`config.mk`:
```
export PLATFORM = asap7
export DESIGN_NAME = clk_period_meter
export DESIGN_NICKNAME = d
export VERILOG_FILES = /design/src/rtl/clk_period_meter.sv
export SDC_FILE = /design/constraint.sdc
export NUM_CORES = 1
export LEC_CHECK = 0
export BUFFER_PORTS_ARGS = -buffer_cell BUFx2_ASAP7_75t_R
export CORE_ASPECT_RATIO = 0.75
export CORE_MARGIN = 0.5
export CORE_UTILIZATION = 53
export CORNER = TC
export CTS_CLUSTER_SIZE = 20
export DETAILED_ROUTE_END_ITERATION = 10
export PLACE_DENSITY = 0.86
export SETUP_SLACK_MARGIN = 5.0
export SLEW_MARGIN = 30
export SYNTH_ARGS = -nofsm -noshare
export SYNTH_HDL_FRONTEND = slang
export SYNTH_SLANG_ARGS = --single-unit
```
`constraint.sdc`:
```
# times in ps, capacitances in fF
create_clock -name clk -period 290 [get_ports clk]
set_clock_uncertainty 15 [all_clocks]
set_input_delay 43.5 -clock clk [delete_from_list [all_inputs] [get_ports clk]]
set_output_delay 43.5 -clock clk [all_outputs]
set_load 2 [all_outputs]
```
`src/rtl/clk_period_meter.sv`:
```
// Measures the spacing, in clk cycles, between consecutive edges of a slow asynchronous
// signal, with stall detection and a valid/ready result port.
module clk_period_meter #(
   parameter int unsigned CNT_WIDTH   = 32,
   parameter int unsigned TIMEOUT     = 100_000_000,
   parameter int unsigned SYNC_STAGES = 2
) (
   input  logic                 clk,
   input  logic                 rst,
   input  logic                 sig_in,
   input  logic                 meas_ready,
   output logic [CNT_WIDTH-1:0] meas_half,
   output logic                 meas_valid,
   output logic                 overrun,
   output logic                 stalled,
   output logic                 sig_sync
);

   typedef enum logic [1:0] {
      SETTLE,
      ARM,
      MEASURE
   } state_t;

   localparam logic [CNT_WIDTH-1:0] TIMEOUT_CNT = CNT_WIDTH'(TIMEOUT);
   localparam logic [CNT_WIDTH-1:0] SETTLE_LAST = CNT_WIDTH'(SYNC_STAGES);
   localparam logic [CNT_WIDTH-1:0] CNT_ONE     = CNT_WIDTH'(1);

   logic [SYNC_STAGES-1:0] sync_q;
   logic                   prev_q;
   logic [CNT_WIDTH-1:0]   cnt_q;
   state_t                 state_q;

   logic sig_edge;
   logic capture;
   logic accept;

   // NOTE: every signal written here gets a value before any condition, so no latch can form.
   always_comb begin
      sig_edge = 1'b0;
      capture  = 1'b0;
      accept   = 1'b0;
      sig_edge = sync_q[SYNC_STAGES-1] ^ prev_q;
      capture  = (state_q == MEASURE) && sig_edge;
      accept   = meas_valid && meas_ready;
   end

   assign sig_sync = sync_q[SYNC_STAGES-1];

   // NOTE: state uses non-blocking assignments so every flop samples pre-edge values.
   always_ff @(posedge clk) begin
      if (rst) begin
         sync_q <= '0;
         prev_q <= 1'b0;
      end else begin
         sync_q <= {sync_q[SYNC_STAGES-2:0], sig_in};
         prev_q <= sync_q[SYNC_STAGES-1];
      end
   end

   always_ff @(posedge clk) begin
      if (rst) begin
         state_q    <= SETTLE;
         cnt_q      <= '0;
         meas_half  <= '0;
         meas_valid <= 1'b0;
         overrun    <= 1'b0;
         stalled    <= 1'b0;
      end else begin
         case (state_q)
            // The synchronizer comes out of reset at 0, so a high input fakes one edge.
            SETTLE: begin
               if (cnt_q == SETTLE_LAST) begin
                  state_q <= ARM;
                  cnt_q   <= '0;
               end else begin
                  cnt_q <= cnt_q + CNT_ONE;
               end
            end
            ARM: begin
               if (sig_edge) begin
                  state_q <= MEASURE;
                  cnt_q   <= CNT_ONE;
                  stalled <= 1'b0;
               end
            end
            MEASURE: begin
               if (sig_edge) begin
                  meas_half <= cnt_q;
                  cnt_q     <= CNT_ONE;
               end else if (cnt_q == TIMEOUT_CNT) begin
                  stalled <= 1'b1;
                  state_q <= ARM;
               end else begin
                  cnt_q <= cnt_q + CNT_ONE;
               end
            end
            default: begin
               state_q <= SETTLE;
               cnt_q   <= '0;
            end
         endcase

         // A capture taken together with an accept replaces the result without loss.
         if (capture) begin
            meas_valid <= 1'b1;
            if (meas_valid && !meas_ready) begin
               overrun <= 1'b1;
            end
         end else if (accept) begin
            meas_valid <= 1'b0;
         end
      end
   end

   a_cnt_bounded : assert property (@(posedge clk) disable iff (rst) cnt_q <= TIMEOUT_CNT);

endmodule

```
==> results of run 1 <==
per-stage QoR:
step / worst slack (ps) / instance area, µm² / std cells / hold slack, ps
global placement: -8.474 / 57.94 / 515 / 34.69
detailed placement: -9.532 / 57.94 / 515 / 36.02
global route: -23.65 / 62.96 / 557 / 6.644
finish: -19.31 / 62.96 / 557 / 10.82
CTS: -10.45 / 61.86 / 550 / 9.630
floorplan: -33.16 / 50.32 / 382 / 33.44
Yosys cell counts (all sizes together):
master | n | area, µm²
AND4 | 4 | 0.4082
OA211 | 46 | 5.365
DFFHQN | 72 | 21.00
AND5 | 2 | 0.2333
XOR2 | 5 | 0.8019
OA31 | 2 | 0.4374
OR3 | 20 | 1.750
XNOR2 | 4 | 0.6415
OA21 | 5 | 0.5103
OAI21 | 11 | 1.283
NOR2 | 4 | 0.3499
AOI21 | 3 | 0.3499
MAJ | 1 | 0.1312
NAND3 | 1 | 0.1604
OR2 | 9 | 0.7873
NOR3 | 8 | 1.283
OR5 | 8 | 0.9331
AO21 | 6 | 0.5249
AO31 | 2 | 0.4666
INV | 53 | 2.318
AND2 | 10 | 0.8748
NAND2 | 39 | 3.412
AND3 | 20 | 1.750
BUF | 32 | 2.624
OR4 | 15 | 1.545
cell families (layout without fill, tap and decap cells):
group	after synthesis	count (layout)	synth area share (%)
XOR/XNOR	9	9	2.891
flip-flops	72	72	42.04
buffers and inverters	85	197	9.898
adder cells (fa/ha/maj)	1	1	0.2628
AO/OA/AOI/OAI	75	78	17.90
AND/OR/NAND/NOR	140	140	27.01
registers in the layout, summed over array words and instances, names as in the netlist:
register    flops
state_q         2
overrun         1
prev_q          1
sync_q          2
meas_valid      1
meas_half      32
cnt_q          32
stalled         1
routing by layer:
| layer | GRT usage (%) | vias up | share of wire, % |
|---|---|---|---|
| M7 | 0 | - | 0 |
| M4 | 3.656 | 47 | 12 |
| M3 | 22.68 | 350 | 49 |
| M6 | 0 | 0 | 0 |
| M1 | - | 1535 | - |
| M5 | 2.881 | 0 | 2.6 |
| M2 | 26.77 | 2096 | 36 |
worst max-delay path: stages, from the launching register on:
cell      delay (ps)
DFFHQNx1          65
OR5x1             52
OR3x1             45
OR4x2             60
OR3x1             32
OA211x2           35
layout make-up:
| class | count | area [µm²] |
|---|---|---|
| clock buffer | 13 | 1.706 |
| inverter | 53 | 2.333 |
| timing repair buffer | 128 | 11.17 |
| multi-input combinational | 228 | 24.76 |
| fill | 408 | 27.15 |
| sequential | 72 | 21.00 |
| clock inverter | 3 | 0.2479 |
| tap | 60 | 1.750 |
repair_timing:
action,CTS,global route
setup buffers,11,6
pin swaps,19,13
hold buffers,5,0
resized for setup,5,9
endpoints found under the hold margin,6,0
gates cloned,3,1
setup endpoints to repair,30,39
how the worst min path moves through the flow:
| stage | to | slack (ps) |
|---|---|---|
| global placement | sync_q[1] | 35 |
| finish | meas_valid | 11 |
| detailed placement | sync_q[1] | 36 |
| floorplan | sync_q[1] | 33 |
| global route | meas_valid | 7 |
| CTS | meas_valid | 10 |
power by group:
part / switching [mW] / internal, mW / total, mW
sequential: 0.00675 / 0.307 / 0.314
combinational: 0.0698 / 0.0670 / 0.137
clock: 0.107 / 0.116 / 0.223
total: 0.184 / 0.490 / 0.674
layout by cell type, fill, tap and decap left out, drive strengths merged, types with 5 or more instances in the layout:
cell / n
OA21: 5
OR3: 20
OA211: 49
NAND2: 39
OR5: 8
BUF: 141
OR2: 9
NOR3: 8
DFFHQN: 72
XOR2: 5
AND2: 10
AND3: 20
AO21: 6
OAI21: 11
INV: 56
OR4: 15
==> impl_metrics.json, run 1 <==
{
  "status": "finished with violations",
  "violations": "setup timing",
  "syn_area_um2": 49.94,
  "cts.sinks": 72,
  "htreeDepth": 3,
  "syn_to_final_growth_pct": 26.07,
  "power.total_mw": 0.6737,
  "drtAntennaViolNets": 0,
  "dp_hpwl_um": 697.9,
  "hold_class": "input port to register",
  "yosysSeqAreaShare_pct": 42.04,
  "r2r-start": "cnt_q[8]",
  "drc": 0,
  "startpoint": "cnt_q[8]",
  "die_h_um": 9.406,
  "slew_headroom_pct": 73.67,
  "final_max_slew_viol_count": 0,
  "ys_warn_count": 1,
  "final_layout_size_suffix_gt1_share_pct": 47.89,
  "required_ps": 335,
  "clk_pin_slew_worst_paths_ps": 24,
  "rr_worst_depth": 5,
  "die-area_um2": 114.8,
  "num_antenna_cells": 0,
  "m3WireLength_um": 539,
  "finalSetupViolCount": 31,
  "ys_ff_latch": 72,
  "peakVddDrop_v": 0.007459,
  "totalWireLength_mm": 1.102,
  "drt_iter0_markers": 79,
  "postSynthAreaPerCell_um2": 0.1307,
  "overflow": 0,
  "syn_inst": 382,
  "rr_endpoint": "cnt_q[27]",
  "cp-end-kind": "register",
  "grt_use_total_pct": 11.51,
  "fin_crit_sh_pct": 106.7,
  "crit_end": "cnt_q[27]",
  "setup_slack_ps": -19.31,
  "rows": 30,
  "wl_m4_um": 136,
  "wire_per_inst_um": 1.978,
  "grt_first_pass_wirelength_mm": 1.672,
  "worstMarginPinSlew_ps": 84.26,
  "clk_path_buf_depth": 2,
  "powerDensity_nw_per_um2": 10700,
  "insertion_delay_ps": 64,
  "num-nets-final": 496,
  "start_kind": "register",
  "hold_depth": 4,
  "finalHoldViolCount": 0,
  "numCtsBuffers": 9,
  "io_buffers": 39,
  "grt_pass1_vias": 3606,
  "fin_util_pct": 69.87,
  "core-area_um2": 90.10,
  "critPathKind": "register to register",
  "root_buffer": "BUFx4",
  "fmax_mhz": 3233,
  "p_leak_nw": 72.26,
  "dr_total_vias": 4028,
  "synth_nets": 386,
  "initial_core_util_pct": 55.42,
  "rsz0062_at_grt": "yes",
  "gp_congestion": 0.5817,
  "cp_max_fo": 5,
  "fin_tns_setup_ps": -244.0,
  "ff2ff_setup_slack_ps": -19,
  "first_pass_iters": 4,
  "wl_m2_um": 396,
  "cap_violations": 0,
  "grt_max_degree": 37,
  "die_width_um": 12.21,
  "cts_tree": "done",
  "worstPathArrival_ps": 354,
  "synth_cell_types": 29,
  "min_from": "meas_ready",
  "fin_crit_ps": 309.3,
  "vias_per_cell": 7.232,
  "ioPinCount": 40
}
(Power assumes the default switching activity.)
==> inputs of run 2 (changes only) <==
--- a/config.mk
+++ b/config.mk
@@ -8,11 +8,11 @@
 export BUFFER_PORTS_ARGS = -buffer_cell BUFx2_ASAP7_75t_R
 export CORE_ASPECT_RATIO = 0.75
 export CORE_MARGIN = 0.5
-export CORE_UTILIZATION = 53
+export CORE_UTILIZATION = 59
 export CORNER = TC
 export CTS_CLUSTER_SIZE = 20
 export DETAILED_ROUTE_END_ITERATION = 10
-export PLACE_DENSITY = 0.86
+export PLACE_DENSITY = 0.9
 export SETUP_SLACK_MARGIN = 5.0
 export SLEW_MARGIN = 30
 export SYNTH_ARGS = -nofsm -noshare
==> constraint.sdc (replaced) <==
# times in ps, capacitances in fF
create_clock -name clk -period 338 [get_ports clk]
set_clock_uncertainty 15 [all_clocks]
set_input_delay 50.7 -clock clk [delete_from_list [all_inputs] [get_ports clk]]
set_output_delay 50.7 -clock clk [all_outputs]
set_load 2 [all_outputs]
==> run 2 against run 1 <==
The run now ends clean; power is 27% lower; global-route usage is 0.27 points lower; flip-flop and latch count stayed put; worst setup slack better by 31 ps; critical endpoint is now cnt_q[26]; largest power group unchanged.
==> impl_metrics.json, run 2 (same netlist as run 1, synthesis figures left out) <==
{
  "powerDensity_nw_per_um2": 8701,
  "die-area_um2": 104.2,
  "syn_to_final_growth_pct": 13.58,
  "clk_path_buf_depth": 2,
  "layout_commonest_cell": "DFFHQNx1",
  "required_ps": 377,
  "rr_worst_depth": 7,
  "fin_crit_ps": 326.3,
  "die_width_um": 11.62,
  "nFillCells": 390,
  "clk_pin_slew_worst_paths_ps": 39,
  "startpoint": "sync_q[1]",
  "overflow": 0,
  "cts_tree": "done",
  "insertion_delay_ps": 68,
  "cts.sinks": 72,
  "peakVddDrop_v": 0.003398,
  "die_h_um": 8.967,
  "cp_max_fo": 14,
  "dp_hpwl_um": 648.2,
  "core-area_um2": 82.45,
  "totalWireLength_um": 901,
  "drc": 0,
  "rows": 29,
  "io_buffers": 39,
  "vias_per_cell": 7.341,
  "hold_class": "input port to register",
  "p_leak_nw": 58.99,
  "slew_headroom_pct": 50.25,
  "dr_total_vias": 3700,
  "grt_use_total_pct": 11.24,
  "drtAntennaViolNets": 0,
  "gp_congestion": 0.5545,
  "wl_m2_um": 334,
  "grt_max_degree": 67,
  "rr_endpoint": "cnt_q[26]",
  "first_pass_iters": 4,
  "grt_pass1_vias": 3339,
  "cts_setup_buffers": 0,
  "root_buffer": "BUFx2",
  "htreeDepth": 3,
  "wire_per_inst_um": 1.788,
  "power.total_mw": 0.4935,
  "status": "completed",
  "cap_violations": 0,
  "initial_core_util_pct": 60.57,
  "finalHoldViolCount": 0,
  "fin_tns_setup_ps": 0,
  "final_cell_mix": "DFFHQNx1, BUFx2, INVx1",
  "fin_crit_sh_pct": 96.54,
  "wl_m4_um": 121,
  "crit_end": "cnt_q[26]",
  "ioPinCount": 40,
  "reg_top3": "cnt_q: 32 flops, meas_half: 32 flops",
  "ff2ff_setup_slack_ps": 12,
  "whs_ps": 8.760,
  "fmax_mhz": 3065,
  "final_max_slew_viol_count": 0,
  "start_kind": "register",
  "rsz0062_at_grt": "no",
  "cp-end-kind": "register",
  "grt_first_pass_wirelength_mm": 1.485,
  "worstPathArrival_ps": 365,
  "final_layout_size_suffix_gt1_share_pct": 40.58,
  "finalSetupViolCount": 0,
  "r2r-start": "sync_q[1]",
  "drt_iter0_markers": 112,
  "critPathKind": "register to register",
  "m3WireLength_um": 422,
  "num_antenna_cells": 0,
  "num-nets-final": 445,
  "worstMarginPinSlew_ps": 159.2,
  "ctsResizeCount": 0,
  "numCtsBuffers": 9
}
-- run 2: cell type report --
| cell class | instances | area, µm² | area share [%] |
|---|---|---|---|
| timing repair buffer | 79 | 6.328 | 11.16 |
| clock buffer | 10 | 0.7290 | 1.285 |
| multi-input combinational | 226 | 24.12 | 42.52 |
| tap | 58 | 1.691 | 2.982 |
| clock inverter | 6 | 0.5395 | 0.9512 |
| sequential | 72 | 21.00 | 37.02 |
| inverter | 53 | 2.318 | 4.087 |
-- run 2: stage by stage --
stage	cell area, µm²	util (%)	std cells	setup slack, ps
5_1_grt	56.72	68.79	504	6.733
2_1_floorplan	49.94	-	382	14.82
6_report	56.72	68.79	504	11.71
4_1_cts	56.72	68.79	504	13.82
3_3_place_gp	54.97	66.67	482	13.43
3_5_place_dp	54.97	66.67	482	10.75
-- run 2: how the worst min path moves through the flow --
| stage | cells past startpoint | endpoint | slack, ps | start |
|---|---|---|---|---|
| CTS | 4 | meas_valid | 8 | meas_ready |
| detailed placement | 1 | sync_q[1] | 35 | sync_q[0] |
| global route | 4 | meas_valid | 5 | meas_ready |
| finish | 4 | meas_valid | 9 | meas_ready |
| global placement | 1 | sync_q[1] | 34 | sync_q[0] |
| floorplan | 1 | sync_q[1] | 33 | sync_q[0] |
-- run 2: worst max-delay path, cell delays in order (launching register included) --
cell	delay (ps)
DFFHQNx1	74
XNOR2x2	50
AND3x1	24
BUFx3	31
OR3x1	41
BUFx3	32
OAI21x1	17
AND3x1	26
-- run 2: timing repair --
action,CTS,global route
hold endpoints to repair,6,0
hold buffers,5,0
endpoints found under the setup margin,4,0
-- run 2: layer usage --
| metal | GRT usage (%) | part of all wire (%) | vias to the layer above |
|---|---|---|---|
| M7 | 0 | 0 | - |
| M6 | 0 | 0 | 0 |
| M5 | 3.484 | 2.4 | 0 |
| M4 | 4.311 | 13 | 47 |
| M3 | 21.62 | 47 | 328 |
| M2 | 25.46 | 37 | 1897 |
| M1 | - | - | 1428 |
-- run 2: report_power, final --
| group | leakage (nW) | internal (mW) | switching [mW] |
|---|---|---|---|
| registers | 15.8 | 0.262 | 0.00406 |
| logic | 41.9 | 0.0389 | 0.0516 |
| clock network | 1.32 | 0.0391 | 0.0973 |
==> inputs of run 3 (changes only) <==
--- a/config.mk
+++ b/config.mk
@@ -6,13 +6,13 @@
 export NUM_CORES = 1
 export LEC_CHECK = 0
 export BUFFER_PORTS_ARGS = -buffer_cell BUFx2_ASAP7_75t_R
-export CORE_ASPECT_RATIO = 0.75
+export CORE_ASPECT_RATIO = 1.2
 export CORE_MARGIN = 0.5
-export CORE_UTILIZATION = 59
+export CORE_UTILIZATION = 63
 export CORNER = TC
 export CTS_CLUSTER_SIZE = 20
 export DETAILED_ROUTE_END_ITERATION = 10
-export PLACE_DENSITY = 0.9
+export PLACE_DENSITY = 0.95
 export SETUP_SLACK_MARGIN = 5.0
 export SLEW_MARGIN = 30
 export SYNTH_ARGS = -nofsm -noshare
==> constraint.sdc (replaced) <==
# times in ps, capacitances in fF
create_clock -name clk -period 390 [get_ports clk]
set_clock_uncertainty 15 [all_clocks]
set_input_delay 58.5 -clock clk [delete_from_list [all_inputs] [get_ports clk]]
set_output_delay 58.5 -clock clk [all_outputs]
set_load 2 [all_outputs]
==> run 3 against run 2 <==
Global-route usage shrank 0.17 points; count of clock-buffer cells in the layout grew 2; core utilization grew 5.2 points; critical path depth fell by 2; worst hold slack lost 5.6 ps; critical endpoint is now cnt_q[25]; non-clock buffer count shrank 20; first-iteration DRC count decreased by 23%.
==> impl_metrics.json, run 3 (same netlist as run 1, synthesis figures left out) <==
{
  "power.total_mw": 0.4910,
  "setup_slack_ps": 33.89,
  "fin_crit_sh_pct": 91.31,
  "p_leak_nw": 56.93,
  "critPathKind": "register to register",
  "first_pass_iters": 4,
  "totalWireLength_um": 851,
  "reg_top3": "cnt_q: 32 flops, meas_half: 32 flops",
  "worstMarginPinSlew_ps": 149.8,
  "die_width_um": 9.127,
  "rows": 35,
  "fmax_mhz": 2808,
  "worstPathArrival_ps": 403,
  "vias_per_cell": 7.101,
  "final_cell_mix": "DFFHQNx1, INVx1, BUFx2",
  "finalHoldViolCount": 0,
  "cts_setup_buffers": 0,
  "htreeDepth": 3,
  "drt_iter0_markers": 86,
  "wire_per_inst_um": 1.723,
  "grt_first_pass_wirelength_mm": 1.416,
  "cap_violations": 0,
  "overflow": 0,
  "cts_tree": "done",
  "dr_total_vias": 3508,
  "initial_core_util_pct": 65.68,
  "gp_congestion": 0.5345,
  "fin_util_pct": 73.94,
  "rsz0062_at_grt": "no",
  "dp_slack_ps": 43.64,
  "ctsResizeCount": 0,
  "drc": 0,
  "drtAntennaViolNets": 0,
  "hold_class": "input port to register",
  "die_h_um": 10.75,
  "io_buffers": 39,
  "numCtsBuffers": 9,
  "final_max_slew_viol_count": 0,
  "grt_pass1_vias": 3219,
  "peakVddDrop_v": 0.002506,
  "status": "completed",
  "ioPinCount": 40,
  "fin_crit_ps": 356.1,
  "finalSetupViolCount": 0,
  "core-area_um2": 76.03,
  "insertion_delay_ps": 66,
  "syn_to_final_growth_pct": 12.58,
  "layout_commonest_cell": "DFFHQNx1",
  "grt_use_total_pct": 11.07,
  "fin_tns_setup_ps": 0,
  "grt_max_degree": 67,
  "clk_pin_slew_worst_paths_ps": 41,
  "cts.sinks": 72,
  "num_antenna_cells": 0,
  "final_layout_size_suffix_gt1_share_pct": 37.50,
  "powerDensity_nw_per_um2": 8734,
  "slew_headroom_pct": 53.18,
  "clk_path_buf_depth": 2,
  "start_kind": "register",
  "die-area_um2": 98.13,
  "required_ps": 437,
  "dp_hpwl_um": 613.3,
  "num-nets-final": 424,
  "root_buffer": "BUFx2",
  "cp-end-kind": "register",
  "cp_max_fo": 11
}
==> run 3: cell type report <==
class                      instances  area (µm²)
timing repair buffer              59       4.607
clock buffer                      12       1.968
fill                             309       19.81
clock inverter                     3      0.2916
sequential                        72       21.00
tap                               70       2.041
inverter                          53       2.318
multi-input combinational        225       24.00
==> run 3: final timing paths <==
check / to / cells past startpoint / slack, ps / from
max: cnt_q[25] / 5 / 34 / cnt_q[2]
min: sync_q[1] / 3 / 3 / rst
max reg2reg: cnt_q[25] / 5 / 34 / cnt_q[2]
min reg2reg: sync_q[1] / 1 / 27 / sync_q[0]
==> run 3: timing repair <==
action                                  CTS  global route
endpoints found under the setup margin    0             0
hold buffers                              2             1
endpoints found under the hold margin     5             1
==> run 3: worst max-delay path: stages (launching register included) <==
cell and delay, ps:
DFFHQNx1 75, OR4x1 70, OR3x1 48, OR3x1 68, OR2x2 39, OA211x2 36
==> run 3: layer usage <==
layer	up-vias	track usage, %	wire, µm
M1	1382	-	-
M2	1850	22.78	303
M3	237	24.35	443
M4	39	2.449	76
M5	0	4.019	27
M6	0	0	0
M7	-	0	0
==> run 3: where the power goes <==
part	total (mW)	internal (mW)	switching, mW
Clock	0.187	0.104	0.0829
Sequential	0.231	0.227	0.00385
Combinational	0.0733	0.0318	0.0414
==> run 3: stage by stage <==
step	hold WS [ps]	cells	cell area [µm²]
after floorplan	33.44	382	49.94
after global placement	35.19	476	53.74
after detailed placement	36.97	476	53.74
after CTS	0.5009	493	56.15
after global routing	0.6743	494	56.22
final	3.159	494	56.22
